`src/rtl/uncache_mem_arbiter.sv`:
```
// uncache_mem_arbiter
//   Two-master arbiter for uncached memory accesses. Master 0 is the fetch
//   unit and master 1 is the LSU. Only one transaction is in flight at a time.
//   Stores are posted: the master's request handshake is its completion.
//   Loads hold the arbiter until the response is delivered to the master.
//
// Ports
//   clk, rst                     clock, asynchronous active-high reset
//   mN_req_vld_i / mN_req_rdy_o  master N request handshake (rdy is combinational)
//   mN_req_write_i/size_i/addr_i/wdata_i  master N request fields
//   mN_resp_vld_o / mN_resp_rdy_i         load response handshake to master N
//   mN_resp_data_o               response data (mem_resp_data_i passed through)
//   mem_vld_o / mem_ready_i      downstream request handshake
//   mem_write_o/size_o/addr_o/wdata_o     registered request fields
//   mem_resp_vld_i / mem_resp_rdy_o / mem_resp_data_i  downstream response
module uncache_mem_arbiter #(
    parameter int ADDR_W = 64,
    parameter int DATA_W = 64
) (
    input  logic              clk,
    input  logic              rst,

    input  logic              m0_req_vld_i,
    output logic              m0_req_rdy_o,
    input  logic              m0_req_write_i,
    input  logic [2:0]        m0_req_size_i,
    input  logic [ADDR_W-1:0] m0_req_addr_i,
    input  logic [DATA_W-1:0] m0_req_wdata_i,
    output logic              m0_resp_vld_o,
    input  logic              m0_resp_rdy_i,
    output logic [DATA_W-1:0] m0_resp_data_o,

    input  logic              m1_req_vld_i,
    output logic              m1_req_rdy_o,
    input  logic              m1_req_write_i,
    input  logic [2:0]        m1_req_size_i,
    input  logic [ADDR_W-1:0] m1_req_addr_i,
    input  logic [DATA_W-1:0] m1_req_wdata_i,
    output logic              m1_resp_vld_o,
    input  logic              m1_resp_rdy_i,
    output logic [DATA_W-1:0] m1_resp_data_o,

    output logic              mem_vld_o,
    input  logic              mem_ready_i,
    output logic              mem_write_o,
    output logic [2:0]        mem_size_o,
    output logic [ADDR_W-1:0] mem_addr_o,
    output logic [DATA_W-1:0] mem_wdata_o,

    input  logic              mem_resp_vld_i,
    output logic              mem_resp_rdy_o,
    input  logic [DATA_W-1:0] mem_resp_data_i
);

    localparam int NUM_M = 2;

    typedef struct packed {
        logic              write;
        logic [2:0]        size;
        logic [ADDR_W-1:0] addr;
        logic [DATA_W-1:0] wdata;
    } req_t;

    typedef enum logic [1:0] {
        IDLE = 2'd0,
        SEND = 2'd1,
        WAIT = 2'd2
    } state_t;

    state_t                state;
    req_t                  req_q;
    logic                  gnt_q;
    logic                  last_grant;

    req_t [NUM_M-1:0]      req;
    logic [NUM_M-1:0]      req_vld;
    logic [NUM_M-1:0]      req_rdy;
    logic [NUM_M-1:0]      resp_rdy;
    logic [NUM_M-1:0]      resp_vld;

    logic                  win_vld;
    logic                  win_idx;

    // Gather per-master inputs into indexable arrays.
    assign req_vld  = {m1_req_vld_i, m0_req_vld_i};
    assign resp_rdy = {m1_resp_rdy_i, m0_resp_rdy_i};
    assign req[0]   = {m0_req_write_i, m0_req_size_i, m0_req_addr_i, m0_req_wdata_i};
    assign req[1]   = {m1_req_write_i, m1_req_size_i, m1_req_addr_i, m1_req_wdata_i};

    // Grant is purely a function of this cycle's valids: a master that drops
    // its request before being accepted simply does not take part. On a tie
    // the master that did not win last time goes first. Reset masks the
    // accept so nothing is handshaken while rst is held.
    always_comb begin
        win_vld = (state == IDLE) && !rst && (|req_vld);
        win_idx = (&req_vld) ? ~last_grant : req_vld[1];
    end

    always_comb begin
        req_rdy = '0;
        if (win_vld) begin
            req_rdy[win_idx] = 1'b1;
        end
    end

    assign m0_req_rdy_o = req_rdy[0];
    assign m1_req_rdy_o = req_rdy[1];

    // Response steering: only the granted master sees the valid, and only
    // the granted master's ready reaches memory. Data is shared.
    assign mem_resp_rdy_o = (state == WAIT) && resp_rdy[gnt_q];

    always_comb begin
        resp_vld = '0;
        if (state == WAIT) begin
            resp_vld[gnt_q] = mem_resp_vld_i;
        end
    end

    assign m0_resp_vld_o  = resp_vld[0];
    assign m1_resp_vld_o  = resp_vld[1];
    assign m0_resp_data_o = mem_resp_data_i;
    assign m1_resp_data_o = mem_resp_data_i;

    // Downstream request comes straight from the capture register, so the
    // fields stay put for the whole SEND phase and read as zero after reset.
    assign mem_vld_o   = (state == SEND);
    assign mem_write_o = req_q.write;
    assign mem_size_o  = req_q.size;
    assign mem_addr_o  = req_q.addr;
    assign mem_wdata_o = req_q.wdata;

    // Control FSM. last_grant resets to 1 so master 0 wins the first tie.
    always_ff @(posedge clk or posedge rst) begin
        if (rst) begin
            state      <= IDLE;
            req_q      <= '0;
            gnt_q      <= 1'b0;
            last_grant <= 1'b1;
        end else begin
            case (state)
                IDLE: begin
                    if (win_vld) begin
                        req_q      <= req[win_idx];
                        gnt_q      <= win_idx;
                        last_grant <= win_idx;
                        state      <= SEND;
                    end
                end
                SEND: begin
                    // Stores finish at the memory handshake; loads wait for data.
                    if (mem_ready_i) begin
                        state <= req_q.write ? IDLE : WAIT;
                    end
                end
                WAIT: begin
                    if (mem_resp_vld_i && mem_resp_rdy_o) begin
                        state <= IDLE;
                    end
                end
                default: state <= IDLE;
            endcase
        end
    end

endmodule

```
`config.mk`:
```
export PLATFORM = asap7
export DESIGN_NAME = uncache_mem_arbiter
export DESIGN_NICKNAME = d
export VERILOG_FILES = /design/src/rtl/uncache_mem_arbiter.sv
export SDC_FILE = /design/constraint.sdc
export NUM_CORES = 1
export LEC_CHECK = 0
export BUFFER_PORTS_ARGS = -buffer_cell BUFx2_ASAP7_75t_R
export CORE_MARGIN = 1.5
export CORE_UTILIZATION = 30
export CORNER = TC
export DETAILED_ROUTE_END_ITERATION = 10
export HOLD_SLACK_MARGIN = 10.0
export PLACE_DENSITY = 0.71
export SYNTH_ARGS = -nofsm -noshare
export SYNTH_HDL_FRONTEND = slang
export SYNTH_SLANG_ARGS = --single-unit
```
`constraint.sdc`:
```
# times in ps, capacitances in fF
create_clock -name clk -period 1020 [get_ports clk]
set_input_delay 0 -clock clk [delete_from_list [all_inputs] [get_ports clk]]
set_output_delay 0 -clock clk [all_outputs]
set_load 0.5 [all_outputs]
```
# After elaboration in Yosys (flattened, before gate mapping)

Cells that the tools add are included.

Bits in writable memories: 0
Bits in latches: 0
ROM bits: 0
Flip-flop bits (word level): 136
Memories kept: 0
Output and inout port bits: 266

Reductions and logical operators: 12
Bitwise operators: 2
Shift operators: 0
Equal/unequal tests: 5
Muxes and demuxes: 16
Divide/modulo/power cells: 0
$lt $le $gt $ge: 4
Multipliers: 0
Add/subtract/negate cells: 0

Operator list:

| cell               | number |
|---|---|
| $mux 132           | 2 |
| $mux 2             | 6 |
| $logic_and 1x1->1  | 6 |
| $pmux 2 s3         | 1 |
| $mux 1             | 5 |
| $lt 1x2->1 const B | 2 |
| $ne 2x1->1 const B | 2 |
| $reduce_and 2->1   | 2 |
| $reduce_and 3->1   | 1 |
| $and 2x2->2        | 1 |
| $demux 1 s1        | 2 |
| $eq 2x1->1 const B | 1 |
| $eq 2x2->1 const B | 1 |
| $ge 1x1->1 const B | 2 |
| $logic_not 2->1    | 1 |
| $ne 2x2->1 const B | 1 |
| $reduce_or 2->1    | 1 |
| $logic_not 1->1    | 1 |
| $not 1->1          | 1 |

# Longest topological paths before layout

Gate-level depths: netlist of run 1.

Depth in word-level cells: 7
Depth in mapped cells: 7
Gate-level depth less buffers: 4

# Worst setup path before layout of run 1

OpenSTA, ideal clock, no wires.

Path type: input port to flip-flop
Start point: input rst
End point: register req_q (netlist bit mem_addr_o[30])
Cell stages on the path: 7
Arrival: 324.4 ps
Path slack: 676.1 ps
Library setup time: 19.5 ps
Path buffers: 3
Path through: INVx3 -> AND3x2 -> AND3x1 -> BUFx3 -> BUFx4f -> BUFx3 -> AO222x2

Word-level cells in the longest chain between the ends: 4

RTL lines:

| element                         | RTL line | text |
|---|---|---|
| start: declaration              | 21       | `input logic rst,` |
| $logic_not 1->1 (no line)       | n/a      |  |
| $logic_and 1x1->1 (2 in series) | 95       | `win_vld = (state == IDLE) && !rst && (\|req_vld);` |
| $reduce_and 2->1 (no line)      | n/a      |  |
| end signal: assignment          | 144      | `req_q <= req[win_idx];` |
| end: declaration                | 71       | `req_t req_q;` |

No other way between the ends.
A chain may end at the register's enable or synchronous reset.

# Final worst setup path of run 1

Start point: register state[0]
End point: register req_q (netlist bit mem_wdata_o[16])

Word-level cells in the longest chain between the ends: 4

RTL lines:

| element                         | RTL line | text |
|---|---|---|
| start: declaration              | 70       | `state_t state;` |
| start signal: assignment        | 153      | `state <= req_q.write ? IDLE : WAIT;` |
| $logic_not 2->1 (*)             | 95, 141  |  |
| $logic_and 1x1->1 (2 in series) | 95       |  |
| $reduce_and 2->1 (no line) (*)  | n/a      |  |

Every way passes the cells marked *; elsewhere a longest branch is shown, timed or not.

==> results.yml, run 1 <==
yosys:
  syn_inst: 595
  netlist_area_um2: 96.0
  synthTopCellsByArea: "DFFASRHQNx1, AO222x2, BUFx2, INVx1, BUFx6f"
  synth_top_area_share_pct: 53.7
  synth_most_common_cell: "BUFx2"
  ys_seq_area_share_pct: 53.7
  ys_warn_count: 1
  synth_seq_cells: 136
  synthTopCellsByCount: "BUFx2, DFFASRHQNx1, INVx1, AO222x2, BUFx3"
  syn_avg_cell_area_um2: 0.161
  synth-main-ff-cell: "DFFASRHQNx1"
  synth_cell_types: 20
  synthArstFlopShare_pct: 100
  yosysTopAreaCell: "DFFASRHQNx1"
timing:
  fin_skew_ps: 5.40
  hold_violations: 112
  fmax_mhz: 2160
  rsz0062_at_grt: "no"
  whs_ps: -39.3
  maxSlewViolCount: 0
  min_period_over_period_pct: 45.4
  tightest_slew_ps: 307
  period_needed_ps: 463
  setup_tns_ps: 0
  setup_violations: 0
  slew_headroom_pct: 4.17
clock_network:
  clk_path_buf_depth: 2
  htree_levels: 4
  cts_buffers: 17
  clkTransAtPathRegs_ps: 16
  clk_latency_ps: 84
  post_cts.repair.setup_buffers: 0
  tritoncts: "built"
  clock-root-buffer: "BUFx4"
  postCtsResizedCells: 0
  cts_num_sinks: 136
setup_path:
  slowest_delay_ps: 95
  required_ps: 1085
  crit_slowest_cell: "BUFx3"
  reg2reg_slack_ps: 557
  start_kind: "flip-flop"
  crit_arrival_ps: 528
  crit_top_cell: "BUFx2"
  crit_fanout: 70
  worstPathCellList: "AND3x2 -> AND3x1 -> BUFx3 -> BUFx3 -> AO222x2 -> BUFx2 -> BUFx2 -> BUFx2"
  crit_type: "reg2reg"
  critPathCaptureType: "flip-flop"
finish:
  layout.nets: 1832
  area_growth_pct: 71.1
  antenna_cells: 0
  drive_gt1_share_pct: 72.1
  nFillCells: 1345
global_route:
  first_global_vias: 8727
  grt_pass1_wl_um: 4880
  grt_overflow: 0
  grt_max_degree: 136
  grt_usage_pct: 8.94
power:
  p_int_mw: 0.643
  p_sw_share_pct: 30.0
  power_mw: 0.918
  p_sw_mw: 0.275
  p_clk_share_pct: 16.5
  vdd_ir_drop_max_mv: 1.53
  p_leak_nw: 117
  power_frac_comb_pct: 52.3
  p_per_area_nw_per_um2: 5590
  pwr-share-seq_pct: 31.2
route:
  routedWlPerCell_um: 2.34
  first_pass_iters: 4
  drc_errors: 0
  antenna_left: 0
  wl_um: 3830
  viasPerCell: 6.52
  dr_total_vias: 10700
  initialDrtViolationCount: 232
die:
  dieArea_um2: 436
  rows: 65
  dieWidth_um: 20.9
  initial_utilization_pct: 30.7
  coreArea_um2: 313
  io_pins: 602
  dieHeight_um: 20.9
flow_run:
  maxCapViolations: 0
min_path:
  hp-class: "in2reg"
placement:
  portBuffers: 409
  routabilityCongestion: 0.603
  dp_hpwl_um: 2390
status:
  violations: "negative hold slack"
  status: "complete, but fails checks"
timing repair:
item / CTS / global route
hold buffers: 230 / 274
endpoints found under the setup margin: 0 / 0
hold endpoints to repair: 389 / 263
critical path, delay by kind of cell (launching register included):
family,cells,cell delay [ps]
DFF,1,65
AOI/OAI and AO/OA,1,58
buffers and inverters,5,199
and+or+nand+nor,2,67
state kept, by name, summed over array words and instances, names as in the netlist:
register,flops
mem_write_o,1
gnt_q,1
mem_wdata_o,64
state,2
mem_addr_o,64
last_grant,1
mem_size_o,3
cells by family (layout without fill, tap and decap cells):
group	count (synthesis)	after routing	share of synthesized area, %
simple gates	10	10	0.927
flops	136	136	53.7
other cells	1	136	0.0456
compound gates	139	139	24.9
buf+inv	309	1087	20.4
routing by layer:
layer,track usage (%),wire length [um],share of wire [%]
M4,6.32,656,17
M2,17.4,1090,29
M5,4.70,297,7.8
M7,0,0,0
M6,2.00,76,2.0
M3,15.2,1700,45
power groups by stage:
| stage | clock network (mW) | registers (mW) | logic, mW |
|---|---|---|---|
| after floorplan | 0 | 0.285 | 0.216 |
| after global placement | 0 | 0.287 | 0.325 |
| after detailed placement | 0 | 0.288 | 0.328 |
| after CTS | 0.154 | 0.285 | 0.388 |
| after global routing | 0.158 | 0.289 | 0.500 |
| final | 0.152 | 0.286 | 0.480 |
layout make-up:
cell class / count / area (um2) / share of cell area [%]
sequential: 136 / 51.6 / 31.4
clock buffer: 21 / 4.02 / 2.45
tie: 136 / 5.95 / 3.62
multi-input combinational: 149 / 24.8 / 15.1
timing repair buffer: 919 / 67.2 / 40.9
clock inverter: 10 / 0.831 / 0.506
inverter: 137 / 6.04 / 3.68
tap: 130 / 3.79 / 2.31
cell usage in the layout, fill, tap and decap left out, types with 2 or more instances in the layout:
cell type and instances:
INVx1 136, OAI21x1 2, BUFx3 4, INVx3 5, AND2x2 3, TIEHIx1 136, BUFx2 914, AO222x2 132
BUFx6f 2, NAND2x1 2, DFFASRHQNx1 136, AOI21x1 2, BUFx10 18, INVx5 2, AND3x1 3, INVx4 4
per-stage QoR:
step                      area [um2]  utilization [%]  std cells  worst slack [ps]
final                            164             52.5       1638               557
after global routing             164             52.5       1638               543
after CTS                        144             46.1       1364               560
after detailed placement         123             39.2       1103               605
after global placement           123             39.2       1103               601
after floorplan                  102                -        730               676
final timing paths:
path,start,to,cells after the start
setup reg to reg,state[0]$_DFFE_PP0P_,mem_wdata_o[16]$_DFFE_PP0P_,8
setup / recovery,state[0]$_DFFE_PP0P_,mem_wdata_o[16]$_DFFE_PP0P_,8
min in group asynchronous,rst,mem_wdata_o[12]$_DFFE_PP0P_,7
max in group asynchronous,rst,last_grant$_DFFE_PP1P_,7
hold / removal,m1_req_wdata_i[12],mem_wdata_o[12]$_DFFE_PP0P_,3
hold reg to reg,gnt_q$_DFFE_PP0P_,gnt_q$_DFFE_PP0P_,1
Power figures use the tool's default switching activity.
==> run 2: changes to the inputs <==
- PLACE_DENSITY: 0.71 -> 0.74
- clock period: 1020 -> 420 ps (I/O delays scaled with it)
==> run 2 against run 1 <==
The flow finishes with violations (negative hold slack, max-slew violations, negative setup slack). Hold slack got worse by 0.22 ps. Die area is the same. Setup slack worse by 630 ps. Core utilization is 0.079 points higher. Clock power increased to 2.5 times the previous value. Final cell count is the same. Largest cell class unchanged.
==> results.yml, run 2 (same netlist as run 1, synthesis figures left out) <==
finish:
  final_util_pct: 52.6
  postLayoutCellArea_um2: 164
  layout.nets: 1831
  final_common_cell: "BUFx2"
  antenna_cells: 0
  most-common-layout-cells: "BUFx2, INVx1, DFFASRHQNx1, TIEHIx1, AO222x2"
  nFillCells: 1293
  drive_gt1_share_pct: 72.1
  area_growth_pct: 71.3
  fin_cells: 1638
global_route:
  grt_overflow: 0
  grt_max_degree: 136
  grt_usage_pct: 9.29
  first_global_vias: 8741
  grt_pass1_wl_um: 5040
die:
  dieArea_um2: 436
  dieHeight_um: 20.9
  coreArea_um2: 313
  io_pins: 602
  rows: 65
  initial_utilization_pct: 30.7
  dieWidth_um: 20.9
route:
  viasPerCell: 6.55
  drc_errors: 0
  first_pass_iters: 4
  antenna_left: 0
  drt-m2-wl_um: 1080
  dr_total_vias: 10700
  routedWlPerCell_um: 2.40
  route.m3.wl_um: 1740
  wl_m4_um: 673
  initialDrtViolationCount: 252
  wl_um: 3930
timing:
  rsz0062_at_grt: "no"
  slew_headroom_pct: -54.3
  fmax_mhz: 2040
  period_needed_ps: 489
  min_period_over_period_pct: 116
  setup_violations: 48
  maxSlewViolCount: 71
  worst_slack_ps: -69.2
  tightest_slew_ps: 494
  fin_skew_ps: 5.05
  whs_ps: -39.5
  hold_violations: 110
placement:
  dp_cells: 1103
  portBuffers: 409
  place_area_um2: 123
  dp_hpwl_um: 2410
  routabilityCongestion: 0.626
min_path:
  hp-class: "in2reg"
  holdCritStartpoint: "m0_req_addr_i[20]"
setup_path:
  reg2reg_slack_ps: -69
  r2r_start: "state[0]$_DFFE_PP0P_"
  crit_fanout: 135
  crit_type: "reg2reg"
  required_ps: 496
  start_kind: "flip-flop"
  crit_arrival_ps: 565
  critPathCaptureType: "flip-flop"
  startpoint: "state[0]$_DFFE_PP0P_"
clock_network:
  postCtsResizedCells: 0
  tritoncts: "built"
  cts_num_sinks: 136
  clock-root-buffer: "BUFx4"
  htree_levels: 4
  clk_path_buf_depth: 2
  clk_latency_ps: 83
  cts_buffers: 17
  clkTransAtPathRegs_ps: 17
power:
  vdd_ir_drop_max_mv: 3.58
  p_per_area_nw_per_um2: 13700
  p_leak_nw: 118
  power_mw: 2.25
status:
  status: "complete, but fails checks"
  violations: "negative hold slack, max-slew violations, negative setup slack"
flow_run:
  maxCapViolations: 0
run 2: cell types whose count changed in the layout (fill, tap and decap cells not counted), sizes merged:
cell	previous run	this run
BUF	940	941
INV	147	146
run 2: area by class of cell:
cell class                      instances  area [um2]  share of cell area [%]
Multi-Input combinational cell        149        24.8                    15.1
Clock inverter                          9       0.758                   0.461
Inverter                              137        6.04                    3.67
Tie cell                              136        5.95                    3.62
Tap cell                              130        3.79                    2.31
Sequential cell                       136        51.6                    31.4
Clock buffer                           23        4.30                    2.62
Timing Repair Buffer                  918        67.2                    40.9
run 2: where the power goes:
part           leakage (nW)  switching [mW]  total [mW]  internal [mW]
logic                  87.3           0.450        1.17          0.720
clock network          7.20           0.165       0.383          0.218
registers              23.0          0.0612       0.697          0.635
run 2: worst paths after layout:
kind,end,cells past startpoint
setup / recovery,mem_wdata_o[47]$_DFFE_PP0P_,7
hold / removal,mem_addr_o[20]$_DFFE_PP0P_,3
setup reg to reg,mem_wdata_o[47]$_DFFE_PP0P_,7
hold reg to reg,last_grant$_DFFE_PP1P_,1
max in group asynchronous,last_grant$_DFFE_PP1P_,6
min in group asynchronous,mem_wdata_o[9]$_DFFE_PP0P_,6
run 2: worst max-delay path, stage by stage (launching register included):
cell and delay [ps]:
DFFASRHQNx1 67, AND3x2 29, AND3x1 19, BUFx10 34, AO222x2 119, BUFx2 24, BUFx2 18, BUFx2 18
run 2: stage by stage:
| stage | setup slack [ps] | setup TNS, ps |
|---|---|---|
| after detailed placement | 136 | 0 |
| after floorplan | 76.1 | 0 |
| after global routing | 58.3 | 0 |
| after global placement | 148 | 0 |
| final | -69.2 | -1491 |
| after CTS | 95.3 | 0 |
run 2: layer usage:
layer / vias to the layer above / global-route usage (%) / part of all wire [%]
M2: 5393 / 17.8 / 27
M5: 96 / 5.23 / 9.4
M3: 1195 / 16.2 / 44
M7: - / 0 / 0
M1: 3692 / - / -
M6: 2 / 1.96 / 1.9
M4: 350 / 5.93 / 17
run 2: what timing repair did:
action / in CTS / in global routing
hold buffers: 229 / 274
setup buffers: 0 / 0
hold endpoints to repair: 304 / 263
==> run 3: changes to the inputs <==
- ABC_AREA: not set -> 1
- PLACE_DENSITY: 0.74 -> 0.66
==> run 3 against run 2 <==
The run ends with negative hold slack, max-slew violations unresolved. Area after synthesis grew 65%. Die area is 55% higher. Non-clock buffer count is 408 higher. Critical path type is now reg2out. Sequential power grew 4.3%. Combinational power grew 51%. Fmax grew 34%. Synthesized cell count rose by 140%. Via count grew 58%. Sequential share of layout area fell by 11 points.
==> results.yml, run 3 <==
status:
  status: "complete, but fails checks"
  violations: "negative hold slack, max-slew violations"
yosys:
  synth_seq_cells: 136
  synthTopCellsByCount: "INVx1, OAI21x1, NOR2x1, BUFx2, DFFASRHQNx1"
  synthArstFlopShare_pct: 100
  synth_top_area_share_pct: 32.5
  syn_avg_cell_area_um2: 0.110
  yosysTopAreaCell: "DFFASRHQNx1"
  netlist_area_um2: 158
  syn_inst: 1444
  synthTopCellsByArea: "DFFASRHQNx1, OAI21x1, NOR2x1, INVx1, AOI21x1"
  synth_cell_types: 19
  synth_most_common_cell: "INVx1"
  synth-main-ff-cell: "DFFASRHQNx1"
  ys_seq_area_share_pct: 32.5
  ys_warn_count: 1
route:
  wl_um: 5560
  routedWlPerCell_um: 1.93
  drc_errors: 0
  route.m3.wl_um: 2850
  first_pass_iters: 5
  antenna_left: 0
  drt-m2-wl_um: 1660
  viasPerCell: 5.88
  wl_m4_um: 630
  dr_total_vias: 17000
  initialDrtViolationCount: 211
clock_network:
  postCtsResizedCells: 0
  tritoncts: "built"
  cts_num_sinks: 136
  post_cts.repair.setup_buffers: 0
  clk_latency_ps: 85
  ctsHoldBuffers: 406
  clk_path_buf_depth: 2
  clock-root-buffer: "BUFx8"
  cts_buffers: 17
  htree_levels: 4
  clkTransAtPathRegs_ps: 13
setup_path:
  required_ps: 420
  crit_arrival_ps: 366
  start_kind: "flip-flop"
  critPathCaptureType: "output port"
  crit_type: "reg2out"
  reg2reg_slack_ps: 56
  crit_fanout: 46
timing:
  maxSlewViolCount: 20
  whs_ps: -17.7
  setup_tns_ps: 0
  tightest_slew_ps: 341
  fin_skew_ps: 10.3
  rsz0062_at_grt: "no"
  slew_headroom_pct: -6.45
  period_needed_ps: 366
  hold_violations: 93
  fmax_mhz: 2730
  min_period_over_period_pct: 87.2
  setup_violations: 0
flow_run:
  maxCapViolations: 0
power:
  vdd_ir_drop_max_mv: 7.34
  p_per_area_nw_per_um2: 11800
  p_leak_nw: 190
  power_mw: 3.03
die:
  initial_utilization_pct: 30.4
  rows: 84
  io_pins: 602
  dieWidth_um: 26.0
  coreArea_um2: 521
  dieArea_um2: 675
  dieHeight_um: 26.0
finish:
  final_util_pct: 49.6
  fin_cells: 2889
  layout.nets: 3044
  area_growth_pct: 62.9
  drive_gt1_share_pct: 50.1
  final_common_cell: "BUFx2"
  most-common-layout-cells: "BUFx2, INVx1, OAI21x1"
  antenna_cells: 0
global_route:
  grt_pass1_wl_um: 7170
  grt_max_degree: 77
  first_global_vias: 14000
  grt_overflow: 0
  grt_usage_pct: 8.38
placement:
  dp_cells: 1968
  dp_hpwl_um: 3340
  portBuffers: 409
  routabilityCongestion: 0.582
min_path:
  hp-class: "in2reg"
run 3: cell count changes in the layout (fill, tap and decap cells not counted), sizes merged, moves of 2 or more:
cell	delta
OAI21	+269
AND3	-2
NOR2	+269
AOI21	+131
INV	+266
NAND2	+3
BUF	+410
AO222	-132
run 3: cells by family (layout without fill, tap and decap cells):
family | Yosys count | count (layout) | synth area share [%]
AOI/OAI and AO/OA | 405 | 405 | 29.8
buffers and inverters | 621 | 1763 | 22.1
DFF | 136 | 136 | 32.5
other | 1 | 136 | 0.0276
and+or+nand+nor | 281 | 281 | 15.6
run 3: area by class of cell:
cell class,instances,area [um2]
Fill cell,2179,262
Timing Repair Buffer,1326,98.5
Multi-Input combinational cell,686,71.9
Sequential cell,136,51.6
Inverter,405,17.8
Clock buffer,25,6.79
Tie cell,136,5.95
Tap cell,168,4.90
Clock inverter,7,0.642
run 3: worst paths after layout:
kind,depth (start not counted),endpoint,start
worst max-delay path,5,m1_req_rdy_o,state[0]$_DFFE_PP0P_
worst min-delay path,7,mem_addr_o[36]$_DFFE_PP0P_,m0_req_addr_i[36]
worst max register to register,9,mem_wdata_o[28]$_DFFE_PP0P_,last_grant$_DFFE_PP1P_
worst min register to register,3,last_grant$_DFFE_PP1P_,last_grant$_DFFE_PP1P_
max in group asynchronous,7,mem_wdata_o[20]$_DFFE_PP0P_,rst
min in group asynchronous,6,mem_addr_o[47]$_DFFE_PP0P_,rst
run 3: through the flow:
| stage | worst slack, ps | area [um2] |
|---|---|---|
| global placement | 129 | 185 |
| floorplan | 160 | 164 |
| CTS | 58.6 | 222 |
| detailed placement | 128 | 185 |
| finish | 53.8 | 258 |
| global route | 41.1 | 258 |
run 3: report_power, final:
| part | total, mW | internal (mW) | switching [mW] |
|---|---|---|---|
| registers | 0.727 | 0.665 | 0.0617 |
| logic | 1.77 | 0.806 | 0.968 |
| clock network | 0.534 | 0.347 | 0.187 |
| total | 3.03 | 1.82 | 1.22 |
run 3: worst max-delay path, cell delays in order (launching register included):
cell and delay, ps:
DFFASRHQNx1 72, NAND2x1 32, OR3x1 38, BUFx10 37, NOR2x1 28, BUFx2 26
run 3: per-layer routing:
layer  vias to the layer above  GRT usage (%)  share of wire [%]
M7                           -              0              0.054
M5                         103           3.62                6.5
M2                        8798           15.9                 30
M4                         391           3.87                 11
M1                        6523              -                  -
M6                           6          0.835               0.88
M3                        1174           17.1                 51
